### src/rtl/rf_pkg.sv
// Shared types and constants for the register-file command initiator.
// RF_MASTER_SWAP_EN adds the SWAP states to the state type.
package rf_pkg;

  localparam int RF_DW = 8;
  localparam int RF_AW = 4;

  localparam logic RF_READ  = 1'b1;
  localparam logic RF_WRITE = 1'b0;

  localparam logic [1:0] OP_WRITE = 2'b00;
  localparam logic [1:0] OP_READ  = 2'b01;
  localparam logic [1:0] OP_COPY  = 2'b10;
  localparam logic [1:0] OP_SWAP  = 2'b11;

  typedef enum logic [3:0] {
    IDLE,
    WR,
    RD,
    RWAIT,
    RSP,
    CP_RD,
    CP_WAIT,
    CP_WR
`ifdef RF_MASTER_SWAP_EN
    ,
    SW_RA,
    SW_RB,
    SW_CB,
    SW_WA,
    SW_WB
`endif
  } rf_state_e;

endpackage

### src/rtl/rf_master.sv
// Command-driven initiator for the register file: WRITE, READ, COPY and SWAP.
// SWAP is built only when RF_MASTER_SWAP_EN is defined; otherwise op 11 pulses err.
module rf_master
  import rf_pkg::*;
(
  input  logic              clk,
  input  logic              rst_n,
  // Handshakes: a transfer happens on a rising edge where valid && ready;
  // valid holds its payload stable until that edge and never depends on ready.
  input  logic              cmd_valid,
  output logic              cmd_ready,
  input  logic [1:0]        cmd_op,
  input  logic [RF_AW-1:0]  cmd_dst,
  input  logic [RF_AW-1:0]  cmd_src,
  input  logic [RF_DW-1:0]  cmd_imm,
  output logic              rsp_valid,
  input  logic              rsp_ready,
  output logic [RF_DW-1:0]  rsp_data,
  output logic              err,
  output logic              rf_enb,
  output logic              rf_r_w,
  output logic [RF_AW-1:0]  rf_sel,
  output logic [RF_DW-1:0]  rf_wdata,
  input  logic [RF_DW-1:0]  rf_rdata
);

  rf_state_e        state, state_next;
  logic             enb_next;
  logic             r_w_next;
  logic [RF_AW-1:0] sel_next;
  logic [RF_DW-1:0] wdata_next;
  logic             err_next;
  logic [RF_AW-1:0] dst_q;
`ifdef RF_MASTER_SWAP_EN
  logic [RF_AW-1:0] src_q;
  logic [RF_DW-1:0] tmp_a;
`endif

  assign cmd_ready = (state == IDLE);

  always_ff @(posedge clk) begin
    if (!rst_n) begin
      state <= IDLE;
    end else begin
      state <= state_next;
    end
  end

  // Register-file outputs are computed for the state being entered, so they
  // only change on state entry and are stable for the whole state.
  always_comb begin
    state_next = state;
    enb_next   = 1'b0;
    r_w_next   = RF_READ;
    sel_next   = rf_sel;
    wdata_next = rf_wdata;
    err_next   = 1'b0;
    case (state)
      IDLE: begin
        if (cmd_valid) begin
          case (cmd_op)
            OP_WRITE: begin
              state_next = WR;
              enb_next   = 1'b1;
              r_w_next   = RF_WRITE;
              sel_next   = cmd_dst;
              wdata_next = cmd_imm;
            end
            OP_READ: begin
              state_next = RD;
              enb_next   = 1'b1;
              sel_next   = cmd_dst;
            end
            OP_COPY: begin
              state_next = CP_RD;
              enb_next   = 1'b1;
              sel_next   = cmd_src;
            end
            default: begin
`ifdef RF_MASTER_SWAP_EN
              state_next = SW_RA;
              enb_next   = 1'b1;
              sel_next   = cmd_dst;
`else
              err_next   = 1'b1;
`endif
            end
          endcase
        end
      end
      WR:      state_next = IDLE;
      RD:      state_next = RWAIT;
      RWAIT:   state_next = RSP;
      RSP:     if (rsp_ready) state_next = IDLE;
      CP_RD:   state_next = CP_WAIT;
      CP_WAIT: begin
        // rf_wdata doubles as the copy temp: it captures the source value here.
        state_next = CP_WR;
        enb_next   = 1'b1;
        r_w_next   = RF_WRITE;
        sel_next   = dst_q;
        wdata_next = rf_rdata;
      end
      CP_WR:   state_next = IDLE;
`ifdef RF_MASTER_SWAP_EN
      SW_RA: begin
        state_next = SW_RB;
        enb_next   = 1'b1;
        sel_next   = src_q;
      end
      SW_RB:   state_next = SW_CB;
      SW_CB: begin
        state_next = SW_WA;
        enb_next   = 1'b1;
        r_w_next   = RF_WRITE;
        sel_next   = dst_q;
        wdata_next = rf_rdata;
      end
      SW_WA: begin
        state_next = SW_WB;
        enb_next   = 1'b1;
        r_w_next   = RF_WRITE;
        sel_next   = src_q;
        wdata_next = tmp_a;
      end
      SW_WB:   state_next = IDLE;
`endif
      default: state_next = IDLE;
    endcase
  end

  always_ff @(posedge clk) begin
    if (!rst_n) begin
      rf_enb    <= 1'b0;
      rf_r_w    <= RF_READ;
      rf_sel    <= '0;
      rf_wdata  <= '0;
      err       <= 1'b0;
      rsp_valid <= 1'b0;
      rsp_data  <= '0;
      dst_q     <= '0;
    end else begin
      rf_enb    <= enb_next;
      rf_r_w    <= r_w_next;
      rf_sel    <= sel_next;
      rf_wdata  <= wdata_next;
      err       <= err_next;
      rsp_valid <= (state_next == RSP);
      if (state == RWAIT) rsp_data <= rf_rdata;
      if (cmd_valid && cmd_ready) dst_q <= cmd_dst;
    end
  end

`ifdef RF_MASTER_SWAP_EN
  // A's value arrives during SW_RB; B's value goes straight into rf_wdata.
  always_ff @(posedge clk) begin
    if (!rst_n) begin
      src_q <= '0;
      tmp_a <= '0;
    end else begin
      if (cmd_valid && cmd_ready) src_q <= cmd_src;
      if (state == SW_RB) tmp_a <= rf_rdata;
    end
  end
`endif

endmodule

### config.mk
export PLATFORM = asap7
export DESIGN_NAME = rf_master
export DESIGN_NICKNAME = d
export VERILOG_FILES = /design/src/rtl/rf_pkg.sv /design/src/rtl/rf_master.sv
export SDC_FILE = /design/constraint.sdc
export NUM_CORES = 1
export LEC_CHECK = 0
export BUFFER_PORTS_ARGS = -buffer_cell BUFx3_ASAP7_75t_R
export CAP_MARGIN = 15
export CORE_ASPECT_RATIO = 1.25
export CORE_MARGIN = 1
export CORE_UTILIZATION = 53
export CORNER = WC
export DETAILED_ROUTE_END_ITERATION = 10
export GPL_TIMING_DRIVEN = 1
export PLACE_DENSITY = 0.81
export SETUP_SLACK_MARGIN = 40.0
export SKIP_LAST_GASP = 1
export SYNTH_ARGS = -nofsm -noshare
export SYNTH_HDL_FRONTEND = slang
export SYNTH_SLANG_ARGS = --single-unit
### constraint.sdc
# times in ps, capacitances in fF
create_clock -name clk -period 490 [get_ports clk]
set_input_delay 24.5 -clock clk [delete_from_list [all_inputs] [get_ports clk]]
set_output_delay 24.5 -clock clk [all_outputs]
set_load 2 [all_outputs]
==> After elaboration in Yosys (flattened, before gate mapping) <==
Cells that the tools add are included.
W data, S select, Z words.
{ "word_totals": {"out_inout_bits": 25, "ff_bits": 32, "word_cells": 46} }
{ "classes": {"eq_ne": 11, "mux": 17, "reduce_logical": 9} }
{ "op_table": {"columns": ["op", "n"], "rows": [
  ["$pmux W4 S6", 1],
  ["$eq A4 B3 Y1 const B", 4],
  ["$mux W8", 2],
  ["$pmux W4 S2", 2],
  ["$pmux W8 S2", 1],
  ["$mux W4", 3],
  ["$pmux W4 S3", 1],
  ["$reduce_and A3 Y1", 3],
  ["$eq A4 B2 Y1 const B", 2],
  ["$mux W1", 5],
  ["$logic_not A4 Y1", 1],
  ["$pmux W1 S2", 2],
  ["$ne A3 B2 Y1 const B", 1],
  ["$reduce_or A3 Y1", 1],
  ["$eq A2 B1 Y1 const B", 1],
  ["$eq A2 B2 Y1 const B", 1],
  ["$logic_not A2 Y1", 1],
  ["$ne A2 B1 Y1 const B", 1],
  ["$ne A2 B2 Y1 const B", 1],
  ["$reduce_bool A2 Y1", 1],
  ["$reduce_or A2 Y1", 1],
  ["$logic_and A1 B1 Y1", 1]
]} }

==> Longest topological paths before layout <==
Gate-level depths: netlist of run 1.
{ "logic_depth": {"word_depth": 5, "mapped_depth": 7, "depth_no_buf": 4} }

==> Worst setup path after synthesis of run 1 <==
Ideal clock, no wire load.
{ "synth_timing": {"path_type": "register to register", "from": "register state[0]", "to": "register rf_sel[0]", "stages_incl_launch_ff": 7, "t_arrival_ps": 327.3, "slack_ps": 134.4, "period_less_slack_ps": 355.6, "setup_ps": 28.3, "cell_sequence": "DFFHQNx1 -> BUFx4f -> AND4x2 -> AO32x1 -> BUFx3 -> OA211x2 -> OA21x2"} }
{ "synth_between": {"elab_chain_cells": 3, "word_cells_on_any_way": 7, "classes_between": "eq/ne: 3; mux: 1; reduce/logical: 3"} }
{ "synth_lines": {"columns": ["element", "line_no", "text"], "rows": [
  ["start: declaration", "rf_master.sv:27", "rf_state_e state, state_next;"],
  ["start signal: assignment", "rf_master.sv:45", "state <= state_next;"],
  ["$logic_not A4 Y1 or $eq A4 B3 Y1 (tied branches)", "rf_master.sv:58", "case (state)"],
  ["$ne A3 B2 Y1 (no line) (tied with other cells)", null, null],
  ["$reduce_and A3 Y1 (no line)", null, null],
  ["end signal: assignment", "rf_master.sv:145", "rf_sel <= sel_next;"],
  ["end: declaration", "rf_master.sv:22", "output logic [RF_AW-1:0] rf_sel,"]
]} }
Parallel ways exist; a longest one is shown, timed or not.
A chain may end at the register's enable or synchronous reset.

==> Final worst setup path of run 1 <==
{ "layout_timing": {"from": "register state[0]", "to": "register rf_wdata[1]"} }
{ "layout_between": {"elab_chain_cells": 3, "word_cells_on_any_way": 7, "classes_between": "eq/ne: 3; mux: 1; reduce/logical: 3"} }
{ "layout_lines": {"columns": ["element", "line_no", "text"], "rows": [
  ["$logic_not A4 Y1 or $eq A4 B3 Y1 (tied branches)", "rf_master.sv:58", null],
  ["$ne A2 B1 Y1 (no line) (tied with other cells)", null, null],
  ["$reduce_and A3 Y1 (no line)", null, null],
  ["end signal: assignment", "rf_master.sv:146", "rf_wdata <= wdata_next;"],
  ["end: declaration", "rf_master.sv:23", "output logic [RF_DW-1:0] rf_wdata,"]
]} }
Parallel ways exist; a longest one is shown, timed or not.

==> results of run 1 <==
==> kinds of logic (layout without fill, tap and decap cells) <==
logic type      Yosys count  after routing  synth area share, %
compound gates           48             48                21.21
buf+inv                  70            114                20.15
simple gates             55             55                22.32
flops                    31             31                36.32
==> through the flow <==
stage | power (mW) | util [%] | hold WS (ps) | cell area (um2)
after global placement | 0.1053 | 60.75 | 65.52 | 28.02
after floorplan | 0.1009 | - | 27.79 | 24.89
final | 0.1413 | 64.60 | 3.355 | 29.80
after CTS | 0.1421 | 64.60 | 1.618 | 29.80
after global routing | 0.1457 | 64.60 | 0.4669 | 29.80
after detailed placement | 0.1055 | 60.75 | 65.41 | 28.02
==> worst min-delay path, delay by kind of cell <==
kind	cells	cell delay (ps)
and+or+nand+nor	1	24
buffers and inverters	2	41
AOI/OAI and AO/OA	1	14
==> placed cells by master (no fill, tap or decap) <==
master and instances:
OAI22x1 1, BUFx4f 1, INVx2 1, AOI21x1 2, NAND3x1 8, BUFx10 1
AND2x2 6, OA21x2 4, NAND2x1 13, OR5x1 1, OR2x2 5, AO221x1 2
BUFx3 54, BUFx2 24, OR4x1 1, NOR2x1 4, AND4x1 2, OA211x2 23
AO32x1 2, AND4x2 1, DFFHQNx1 31, INVx1 33, AND3x1 10, AO21x1 13
OR3x1 3, AND2x4 1, AO33x2 1
==> state kept, by name, summed over array words and instances, names as in the netlist <==
| name | count |
|---|---|
| err | 1 |
| rf_sel | 4 |
| rf_wdata | 8 |
| state | 3 |
| rf_r_w | 1 |
| rsp_data | 8 |
| rf_enb | 1 |
| rsp_valid | 1 |
| dst_q | 4 |
==> routing by layer <==
metal	global-route usage, %	wire length (um)	vias to the layer above
M7	0	0	-
M6	0	0	0
M5	5.416	43	0
M4	2.100	34	43
M3	13.51	197	99
M2	13.68	146	857
M1	-	-	743
==> synth_stat cells (all sizes together), types with 3 or more instances <==
| master | number | area, um2 |
|---|---|---|
| INV | 34 | 1.502 |
| AO21 | 13 | 1.137 |
| NAND3 | 8 | 1.283 |
| OA211 | 23 | 2.683 |
| OA21 | 4 | 0.4082 |
| NOR2 | 4 | 0.3499 |
| AND4 | 3 | 0.3208 |
| AND2 | 7 | 0.6707 |
| OR2 | 5 | 0.4374 |
| DFFHQN | 31 | 9.040 |
| AND3 | 10 | 0.8748 |
| BUF | 36 | 3.514 |
| NAND2 | 13 | 1.137 |
| OR3 | 3 | 0.2624 |
==> power breakdown <==
group | internal [mW] | leakage, nW | switching [mW] | total, mW
Sequential | 0.0655 | 82.5 | 0.00355 | 0.0691
Clock | 0.0177 | 10.8 | 0.0191 | 0.0369
Combinational | 0.0203 | 318 | 0.0147 | 0.0354
Total | 0.104 | 411 | 0.0374 | 0.141
==> final cells by class <==
type	instances	area (um2)	area share, %
Multi-Input combinational cell	103	10.83	36.35
Sequential cell	31	9.040	30.33
Tap cell	56	1.633	5.479
Clock buffer	7	0.6853	2.299
Inverter	34	1.502	5.039
Timing Repair Buffer	73	6.109	20.50
==> path summary, 6_finish.rpt <==
check	to	startpoint	slack [ps]	depth (start not counted)
max	rf_wdata[1]	state[0]	58	4
min	rsp_valid	rsp_ready	3	4
min reg2reg	rf_sel[0]	rf_sel[0]	114	2
max reg2reg	rf_wdata[1]	state[0]	58	4
==> what timing repair did <==
item                                   4_1_cts  5_1_grt
endpoints found under the hold margin       16        0
hold buffers                                15        0
setup endpoints to repair                    0        0
resized for setup                            0        0
==> impl_results.md, run 1 <==
- Antenna-violating nets left: 0
- Syn nets: 234
- Buffers & Inverters on Critical Path: 1
- Die Area: 78.53 um2
- Setup slack at placement: 66.50 ps
- Placer Congestion: 0.4830
- Gr ovfl total: 0
- Die X: 8.129 um
- Synthesized area per cell: 0.1220 um2
- # fillers: 250
- DRC viols: 0
- Clock Path Buffers: 2
- Max cap viols: 0
- Worst-path clk slew: 44 ps
- CP arrival: 486 ps
- Post-CTS setup repair buffer count: 0
- Shortest period the worst path allows: 431.7 ps
- Count of input and output buffers: 54
- Clk Latency, worst-skew pair: 74 ps
- Placed Instances: 282
- Post-Syn Area: 24.89 um2
- Cell family with most CP delay: simple AND/OR/NAND/NOR gates
- Critical Path Max Stage Delay: 136 ps
- Status: completed
- I/O Pins: 55
- Slew Limit Fails: 0
- Initial Util: 53.95%
- Worst EP required: 544 ps
- CP cell instances: INVx2, OR5x1, NAND3x1, OA211x2
- Pwr/cell area: 4742 nW/um2
- Initial DRC count: 39
- Fmax achieved: 2.317 GHz
- VDD IR max: 1.051 mV
- Antenna Cells: 0
- TritonCTS clock tree: done
- Share of layout cells above drive strength 1: 49.19%
- RSZ-0062 raised after global routing: false
- Vias: 1742
- First-pass GRT wire length: 699 um
- Rel. slew slack: 31.36%
- FF+latch count, synth: 31
- Total core area: 46.13 um2
- Crit path max fanout: 12
- Tcrit/Tclk final: 88.09%
- Setup TNS: 0 ps
- Largest net degree at the start of global routing: 30
- CTS H-Tree Depth: 2
- Total CTS buffers: 5
- Pleak: 410.9 nW
- Final Net Count: 278
- CP endpoint kind: flip-flop
- Final setup violating endpoints: 0
- Post-synth ARST share: 0%
- Slew @ Worst Pin: 219.6 ps
- Synth-to-layout area growth: 19.74%
- Final worst slack: 58.34 ps
- Worst hold path class: input port to flip-flop
- Detailed Routing Iterations Pass 1: 3
- CP Launch Type: flip-flop
- Non-Filler Instances: 304
- Clock Tree Root: BUFx2
- Register area share after synthesis: 36.32%
- Row Count: 28
- Drt wl/cell: 1.385 um
- Dominant synthesized flop cell: DFFHQNx1
- Cells after Synth: 204
- Critical path's slowest cell: DFFHQNx1
- Detailed placer's ending HPWL: 324 um
- Yosys warns: 1
- Final Skew: 5.696 ps
- DR vias/cell: 5.730
- Vias in the first global route: 1751
- Die height: 9.661 um
- Unique cell type count in the Yosys netlist: 27
- Worst setup path class: flip-flop to flip-flop
- Gr usage total: 7.025%
- Total wire length: 421 um
- # clock sinks: 31
- Hold Vio Cnt, Final: 0
Power figures use the tool's default switching activity.
==> run 2: changes to the inputs <==
--- a/config.mk
+++ b/config.mk
@@ -5,15 +5,16 @@
 export SDC_FILE = /design/constraint.sdc
 export NUM_CORES = 1
 export LEC_CHECK = 0
+export ABC_AREA = 1
 export BUFFER_PORTS_ARGS = -buffer_cell BUFx3_ASAP7_75t_R
 export CAP_MARGIN = 15
 export CORE_ASPECT_RATIO = 1.25
 export CORE_MARGIN = 1
-export CORE_UTILIZATION = 53
+export CORE_UTILIZATION = 54
 export CORNER = WC
 export DETAILED_ROUTE_END_ITERATION = 10
 export GPL_TIMING_DRIVEN = 1
-export PLACE_DENSITY = 0.81
+export PLACE_DENSITY = 0.82
 export SETUP_SLACK_MARGIN = 40.0
 export SKIP_LAST_GASP = 1
 export SYNTH_ARGS = -nofsm -noshare
==> run 2 against run 1 <==
Against the previous run: combinational power rose by 54%; worst setup slack improved by 27 ps; count of clock-buffer cells in the layout fell by 1; first-iteration DRC count fell by 74%; core utilization rose by 7.1 points; design area rose by 14%; flip-flop and latch count did not move; critical path depth rose by 2; cell count rose by 10%; synthesized cell count rose by 3.9%; sequential power rose by 3.2%; non-clock buffer count fell by 1.
==> impl_results.md, run 2 <==
- Worst hold path class: input port to flip-flop
- Post-CTS setup repair buffer count: 0 (unchanged)
- # clock sinks: 31 (unchanged)
- Final Net Count: 310 (+12%)
- Row Count: 28 (unchanged)
- Drt wl/cell: 1.307 um (-5.6%)
- P_int: 0.1025 mW (-0.95%)
- Total CTS buffers: 5 (unchanged)
- Largest registers: rf_wdata (8), rsp_data (8)
- Detailed placer's ending HPWL: 365.6 um (+13%)
- Count of input and output buffers: 54 (unchanged)
- CP Launch Type: flip-flop
- Switching share of total power: 32.64% (+6.2 points)
- Gr usage total: 7.099% (+0.074 points)
- Synth top cells by count: INVx1, DFFHQNx1, NAND2x1
- Final Skew: 7.898 ps (+2.201 ps)
- Placer Congestion: 0.5072 (+5.0%)
- Clk Latency, worst-skew pair: 74 ps (about the same)
- Total wire length: 438 um (+4.0%)
- Post-synth ARST share: 0% (unchanged)
- Cells after Synth: 212 (+3.9%)
- Die Area: 82.45 um2 (+5.0%)
- VDD IR max: 1.094 mV (+4.0%)
- Die height: 9.905 um (+2.5%)
- Worst setup path class: flip-flop to flip-flop
- Synth area leader: DFFHQNx1
- Most frequent cells in the layout: BUFx3, INVx1, DFFHQNx1
- Pwr/cell area: 4502 nW/um2 (-5.1%)
- Clock power share: 17.7% (-8.4 points)
- Synthesized area per cell: 0.1274 um2 (+4.4%)
- Yosys warns: 1 (unchanged)
- I/O Pins: 55 (unchanged)
- Syn nets: 242 (+3.4%)
- DRC viols: 0 (unchanged)
- Share of layout cells above drive strength 1: 39.78% (-9.4 points)
- Vias: 1817 (+4.3%)
- Rel. slew slack: 45.11% (+14 points)
- Area contributors post-synth: DFFHQNx1, OAI21x1, NAND2x1
- First-pass GRT wire length: 739 um (+5.7%)
- RSZ-0062 raised after global routing: false
- Shortest period the worst path allows: 405.1 ps (-26.55 ps)
- Antenna Cells: 0 (unchanged)
- CP arrival: 455 ps (-31 ps)
- Synth top area share: 33.48% (-2.8 points)
- DR vias/cell: 5.424 (-5.3%)
- Antenna-violating nets left: 0 (unchanged)
- CTS Hold Buffers Added: 12 (-3)
- Worst-path clk slew: 44 ps (about the same)
- Clock Tree Root: BUFx2
- Worst r2r path cells: 6 (+2)
- Pleak: 405.2 nW (-1.4%)
- Combinational power share: 35.7% (+11 points)
- Crit path max fanout: 17 (+5)
- Final setup violating endpoints: 0 (unchanged)
- Crit path launch: state[0]
- Hold Vio Cnt, Final: 0 (unchanged)
- Worst EP required: 540 ps (-4 ps)
- TritonCTS clock tree: done
- Clock Path Buffers: 2 (unchanged)
- Post-CTS Resized: 0 (unchanged)
- Gr ovfl total: 0 (unchanged)
- Die X: 8.324 um (+2.4%)
- Vias in the first global route: 1871 (+6.9%)
- Worst Setup EP: rf_wdata[4]
- Slew @ Worst Pin: 175.6 ps (-44.00 ps)
- Post-Syn Area: 27.00 um2 (+8.5%)
- Unique cell type count in the Yosys netlist: 27 (unchanged)
- CP endpoint kind: flip-flop
- Tcrit/Tclk final: 82.68% (-5.4 points)
- NetSw: 0.04987 mW (+33%)
- Slew Limit Fails: 0 (unchanged)
- Fmax achieved: 2.468 GHz (+6.6%)
- Dominant synthesized flop cell: DFFHQNx1
- Max cap viols: 0 (unchanged)
- Worst hold start: cmd_dst[3]
- FF-to-FF Start: state[0]
- Total core area: 47.36 um2 (+2.7%)
- Status: completed
- Reg2Reg Setup Slack: 85 ps (+27 ps)
- Initial DRC count: 10 (-74%)
- Initial Util: 57.02% (+3.1 points)
- CTS H-Tree Depth: 2 (unchanged)
- Overall power: 0.1528 mW (+8.1%)
- Top-count cell post-synth: INVx1
- Detailed Routing Iterations Pass 1: 3 (unchanged)
- Sequential Power Share: 46.7% (-2.2 points)
- Reg2reg end: rf_wdata[4]
- Register area share after synthesis: 33.48% (-2.8 points)
- Setup TNS: 0 ps (unchanged)
- Largest net degree at the start of global routing: 23 (-23%)
- Synth-to-layout area growth: 25.70%
- FF+latch count, synth: 31 (unchanged)
- Most common cell after layout, fill and taps aside: BUFx3
run 2: power by group through the flow:
stage	clock network (mW)	registers, mW	logic [mW]
floorplan	0	0.0732	0.0412
global placement	0	0.0737	0.0533
detailed placement	0	0.0738	0.0537
CTS	0.0276	0.0714	0.0550
global route	0.0290	0.0717	0.0573
finish	0.0270	0.0713	0.0545
run 2: worst min-delay path by stage:
stage | slack (ps) | to | cells past startpoint
floorplan | 36 | dst_q[2] | 2
global placement | 64 | dst_q[2] | 3
detailed placement | 65 | dst_q[2] | 3
CTS | 2 | dst_q[0] | 4
global route | 1 | dst_q[2] | 4
finish | 3 | dst_q[3] | 4
run 2: area by class of cell:
cell class	count	area (um2)
Clock buffer	6	0.4374
Multi-Input combinational cell	133	15.09
Inverter	37	1.677
Tap cell	56	1.633
Sequential cell	31	9.040
Fill cell	253	13.41
Timing Repair Buffer	72	6.065
run 2: critical path: stages (launching register included):
cell,delay [ps]
DFFHQNx1,114
BUFx2,56
NAND3x1,54
NAND2x1,33
NAND2x2,65
OAI21x1,37
NOR2x2,19
run 2: stage by stage:
stage | worst slack, ps | hold slack [ps] | cells | area (um2) | util, %
2_1_floorplan | 134.1 | 35.73 | 212 | 27.00 | -
5_1_grt | 67.31 | 1.241 | 335 | 33.94 | 71.67
3_3_place_gp | 97.73 | 64.22 | 316 | 32.56 | 68.75
3_5_place_dp | 90.55 | 65.18 | 316 | 32.56 | 68.75
4_1_cts | 85.21 | 2.001 | 334 | 33.87 | 71.52
6_report | 84.88 | 2.576 | 335 | 33.94 | 71.67
run 2: layer usage:
| metal | vias to the layer above | GRT usage (%) | wire length [um] |
|---|---|---|---|
| M7 | - | 0 | 0 |
| M6 | 0 | 0 | 0 |
| M5 | 0 | 4.683 | 40 |
| M4 | 37 | 3.117 | 31 |
| M3 | 74 | 13.79 | 204 |
| M2 | 910 | 13.43 | 162 |
| M1 | 796 | - | - |
run 2: kinds of logic after synthesis:
kind of cell,after synthesis,share of synthesized area [%]
buffers and inverters,48,10.64
AND/OR/NAND/NOR,82,33.96
flip-flops,31,33.48
AO/OA/AOI/OAI,51,21.92
==> run 3: changes to the inputs <==
--- a/config.mk
+++ b/config.mk
@@ -5,16 +5,16 @@
 export SDC_FILE = /design/constraint.sdc
 export NUM_CORES = 1
 export LEC_CHECK = 0
-export ABC_AREA = 1
+export ABC_AREA = 0
 export BUFFER_PORTS_ARGS = -buffer_cell BUFx3_ASAP7_75t_R
 export CAP_MARGIN = 15
 export CORE_ASPECT_RATIO = 1.25
 export CORE_MARGIN = 1
-export CORE_UTILIZATION = 54
+export CORE_UTILIZATION = 53
 export CORNER = WC
 export DETAILED_ROUTE_END_ITERATION = 10
 export GPL_TIMING_DRIVEN = 1
-export PLACE_DENSITY = 0.82
+export PLACE_DENSITY = 0.81
 export SETUP_SLACK_MARGIN = 40.0
 export SKIP_LAST_GASP = 1
 export SYNTH_ARGS = -nofsm -noshare
==> constraint.sdc (replaced) <==
# times in ps, capacitances in fF
create_clock -name clk -period 390 [get_ports clk]
set_input_delay 19.5 -clock clk [delete_from_list [all_inputs] [get_ports clk]]
set_output_delay 19.5 -clock clk [all_outputs]
set_load 2 [all_outputs]
==> run 3 against run 2 <==
Against the previous run: cell count is 3.6% lower; worst hold slack better by 4.9 ps; global-route usage hardly changed; largest cell class unchanged; sequential power is 21% higher; count of clock-buffer cells in the layout is 1 higher; sequential share of layout area is 2.1 points higher; power is 21% higher.
==> impl_results.md, run 3 (synthesized netlist as in run 1, its figures left out) <==
- Drt wl/cell: 1.350 um (+3.2%)
- TritonCTS clock tree: done
- Row Count: 28 (unchanged)
- # clock sinks: 31 (unchanged)
- First-pass GRT wire length: 705 um (-4.6%)
- Number of cells on the critical path: 5 (-1)
- Total wire length: 436 um (-0.46%)
- Worst setup path class: flip-flop to flip-flop
- Slew @ Worst Pin: 90.82 ps (-84.82 ps)
- Vias in the first global route: 1793 (-4.2%)
- Gr ovfl total: 0 (unchanged)
- CTS H-Tree Depth: 2 (unchanged)
- Critical Path Max Stage Delay: 122 ps (+8 ps)
- Clk Latency, worst-skew pair: 74 ps (about the same)
- Crit path launch: state[1]
- Share of layout cells above drive strength 1: 53.18% (+13 points)
- Initial DRC count: 49 (+39)
- I/O Pins: 55 (unchanged)
- Worst-path clk slew: 47 ps (+4 ps)
- RSZ-0062 raised after global routing: true
- Combinational power share: 27.0% (-8.7 points)
- Overall power: 0.1841 mW (+21%)
- P_int: 0.1344 mW (+31%)
- Final Skew: 7.019 ps (-0.8783 ps)
- Sequential Power Share: 46.8% (about the same)
- Crit path top cell by count: BUFx6f
- Most frequent cells in the layout: BUFx3, BUFx2, INVx1
- Pwr/cell area: 5845 nW/um2 (+30%)
- Buffers & Inverters on Critical Path: 2 (+1)
- Tcrit/Tclk final: 88.69% (+6.0 points)
- Status: completed
- Final setup violating endpoints: 0 (unchanged)
- Worst hold path class: input port to flip-flop
- CP endpoint kind: flip-flop
- DRC viols: 0 (unchanged)
- Antenna-violating nets left: 0 (unchanged)
- Slew Limit Fails: 0 (unchanged)
- Detailed Routing Iterations Pass 1: 6 (+3)
- Placer Congestion: 0.4866 (-4.1%)
- Fmax achieved: 2.891 GHz (+17%)
- Clock Tree Root: BUFx2
- Detailed placer's ending HPWL: 322.5 um (-12%)
- Die height: 9.661 um (-2.5%)
- Clock power share: 26.2% (+8.5 points)
- Gr usage total: 7.081% (-0.018 points)
- Cell family with most CP delay: flip-flops
- Crit path max fanout: 18 (+1)
- Largest net degree at the start of global routing: 30 (+30%)
- CP Launch Type: flip-flop
- Die X: 8.129 um (-2.3%)
- Worst Setup EP: state[2]
- Count of input and output buffers: 54 (unchanged)
- DR vias/cell: 5.728 (+5.6%)
- CP arrival: 398 ps (-57 ps)
- Setup TNS: 0 ps (unchanged)
- Vias: 1850 (+1.8%)
- Rel. slew slack: 71.62% (+27 points)
- Die Area: 78.53 um2 (-4.7%)
- CP cell instances: BUFx6f, OR3x1, BUFx6f, AO32x1, AOI21x1
- Switching share of total power: 26.78% (-5.9 points)
- Pleak: 447.0 nW (+10%)
- Final Net Count: 296 (-4.5%)
- Max cap viols: 0 (unchanged)
- Critical path's slowest cell: DFFHQNx2
- Reg2reg end: state[2]
- Antenna Cells: 0 (unchanged)
- M4 WL: 39 um (+26%)
- Initial Util: 53.95% (-3.1 points)
- Worst EP required: 443 ps (-98 ps)
- NetSw: 0.04931 mW (-1.1%)
- Total core area: 46.13 um2 (-2.6%)
- Most common cell after layout, fill and taps aside: BUFx3
- FF-to-FF Start: state[1]
- Largest registers: rf_wdata (8), rsp_data (8)
- Clock Path Buffers: 2 (unchanged)
- Wl on M2: 148 um (-8.6%)
- Hold Vio Cnt, Final: 0 (unchanged)
- Shortest period the worst path allows: 345.9 ps (-59.23 ps)
- Reg2Reg Setup Slack: 44 ps (-41 ps)
- M3 WL: 205 um (+0.49%)
- Synth-to-layout area growth: 26.60%
- VDD IR max: 1.504 mV (+38%)
- Total CTS buffers: 5 (unchanged)
- Worst r2r path cells: 5 (-1)
## run 3: changes by cell type in the layout (fill, tap and decap cells not counted), moves of 6 or more
cell / before / now
OAI21x1: 24 / 0
OA211x2: 0 / 23
AOI21x1: 20 / 2
NAND2x1: 29 / 13
BUFx2: 22 / 37
NOR2x2: 11 / 0
AO21x1: 3 / 13
AND3x1: 3 / 10
AND2x2: 12 / 6
## run 3: final cells by class
cell class | instances | area, um2
clock inverter | 1 | 0.07290
sequential | 31 | 9.054
timing repair buffer | 91 | 7.727
multi-input combinational | 103 | 10.83
tap | 56 | 1.633
clock buffer | 7 | 0.6853
fill | 250 | 14.62
inverter | 34 | 1.502
## run 3: worst min-delay path by stage
stage	from	to	slack [ps]	cells after the start
2_1_floorplan	cmd_op[1]	err	23	1
3_3_place_gp	cmd_op[1]	err	61	2
3_5_place_dp	cmd_op[0]	err	61	2
4_1_cts	rsp_ready	state[2]	4	4
5_1_grt	cmd_op[0]	state[0]	3	4
6_report	cmd_op[0]	state[0]	7	4
## run 3: what timing repair did
item / 4_1_cts / 5_1_grt
hold buffers: 19 / 0
endpoints found under the setup margin: 14 / 15
cloned: 0 / 0
pin swaps: 0 / 1
endpoints found under the hold margin: 20 / 0
gates resized for setup: 2 / 3
setup buffers: 6 / 3
## run 3: routing by layer
metal	vias to the layer above	track usage, %	part of all wire, %
M1	780	-	-
M2	917	13.16	34
M5	0	4.390	9.4
M6	0	0	0
M7	-	0	0
M4	43	2.940	8.9
M3	110	14.30	47
## run 3: worst min-delay path: stages
cell	delay [ps]
BUFx2	19
BUFx3	29
OAI22x1	14
AND2x2	27
## run 3: power groups by stage
stage / clock, mW / combinational (mW) / sequential [mW]
after global placement: 0 / 0.0441 / 0.0896
after global routing: 0.0508 / 0.0522 / 0.0865
after detailed placement: 0 / 0.0443 / 0.0896
after CTS: 0.0491 / 0.0488 / 0.0861
final: 0.0482 / 0.0498 / 0.0861
after floorplan: 0 / 0.0388 / 0.0881
## run 3: per-stage QoR
| step | cell area, um2 | utilization, % | hold WS (ps) | std cells | setup slack [ps] |
|---|---|---|---|---|---|
| after CTS | 31.19 | 67.60 | 3.970 | 320 | 41.59 |
| after global placement | 28.55 | 61.88 | 61.42 | 287 | 30.42 |
| after floorplan | 24.92 | - | 22.79 | 204 | 39.09 |
| after global routing | 31.51 | 68.30 | 2.531 | 323 | 34.97 |
| after detailed placement | 28.55 | 61.88 | 60.92 | 287 | 25.57 |
| final | 31.51 | 68.30 | 7.437 | 323 | 44.11 |
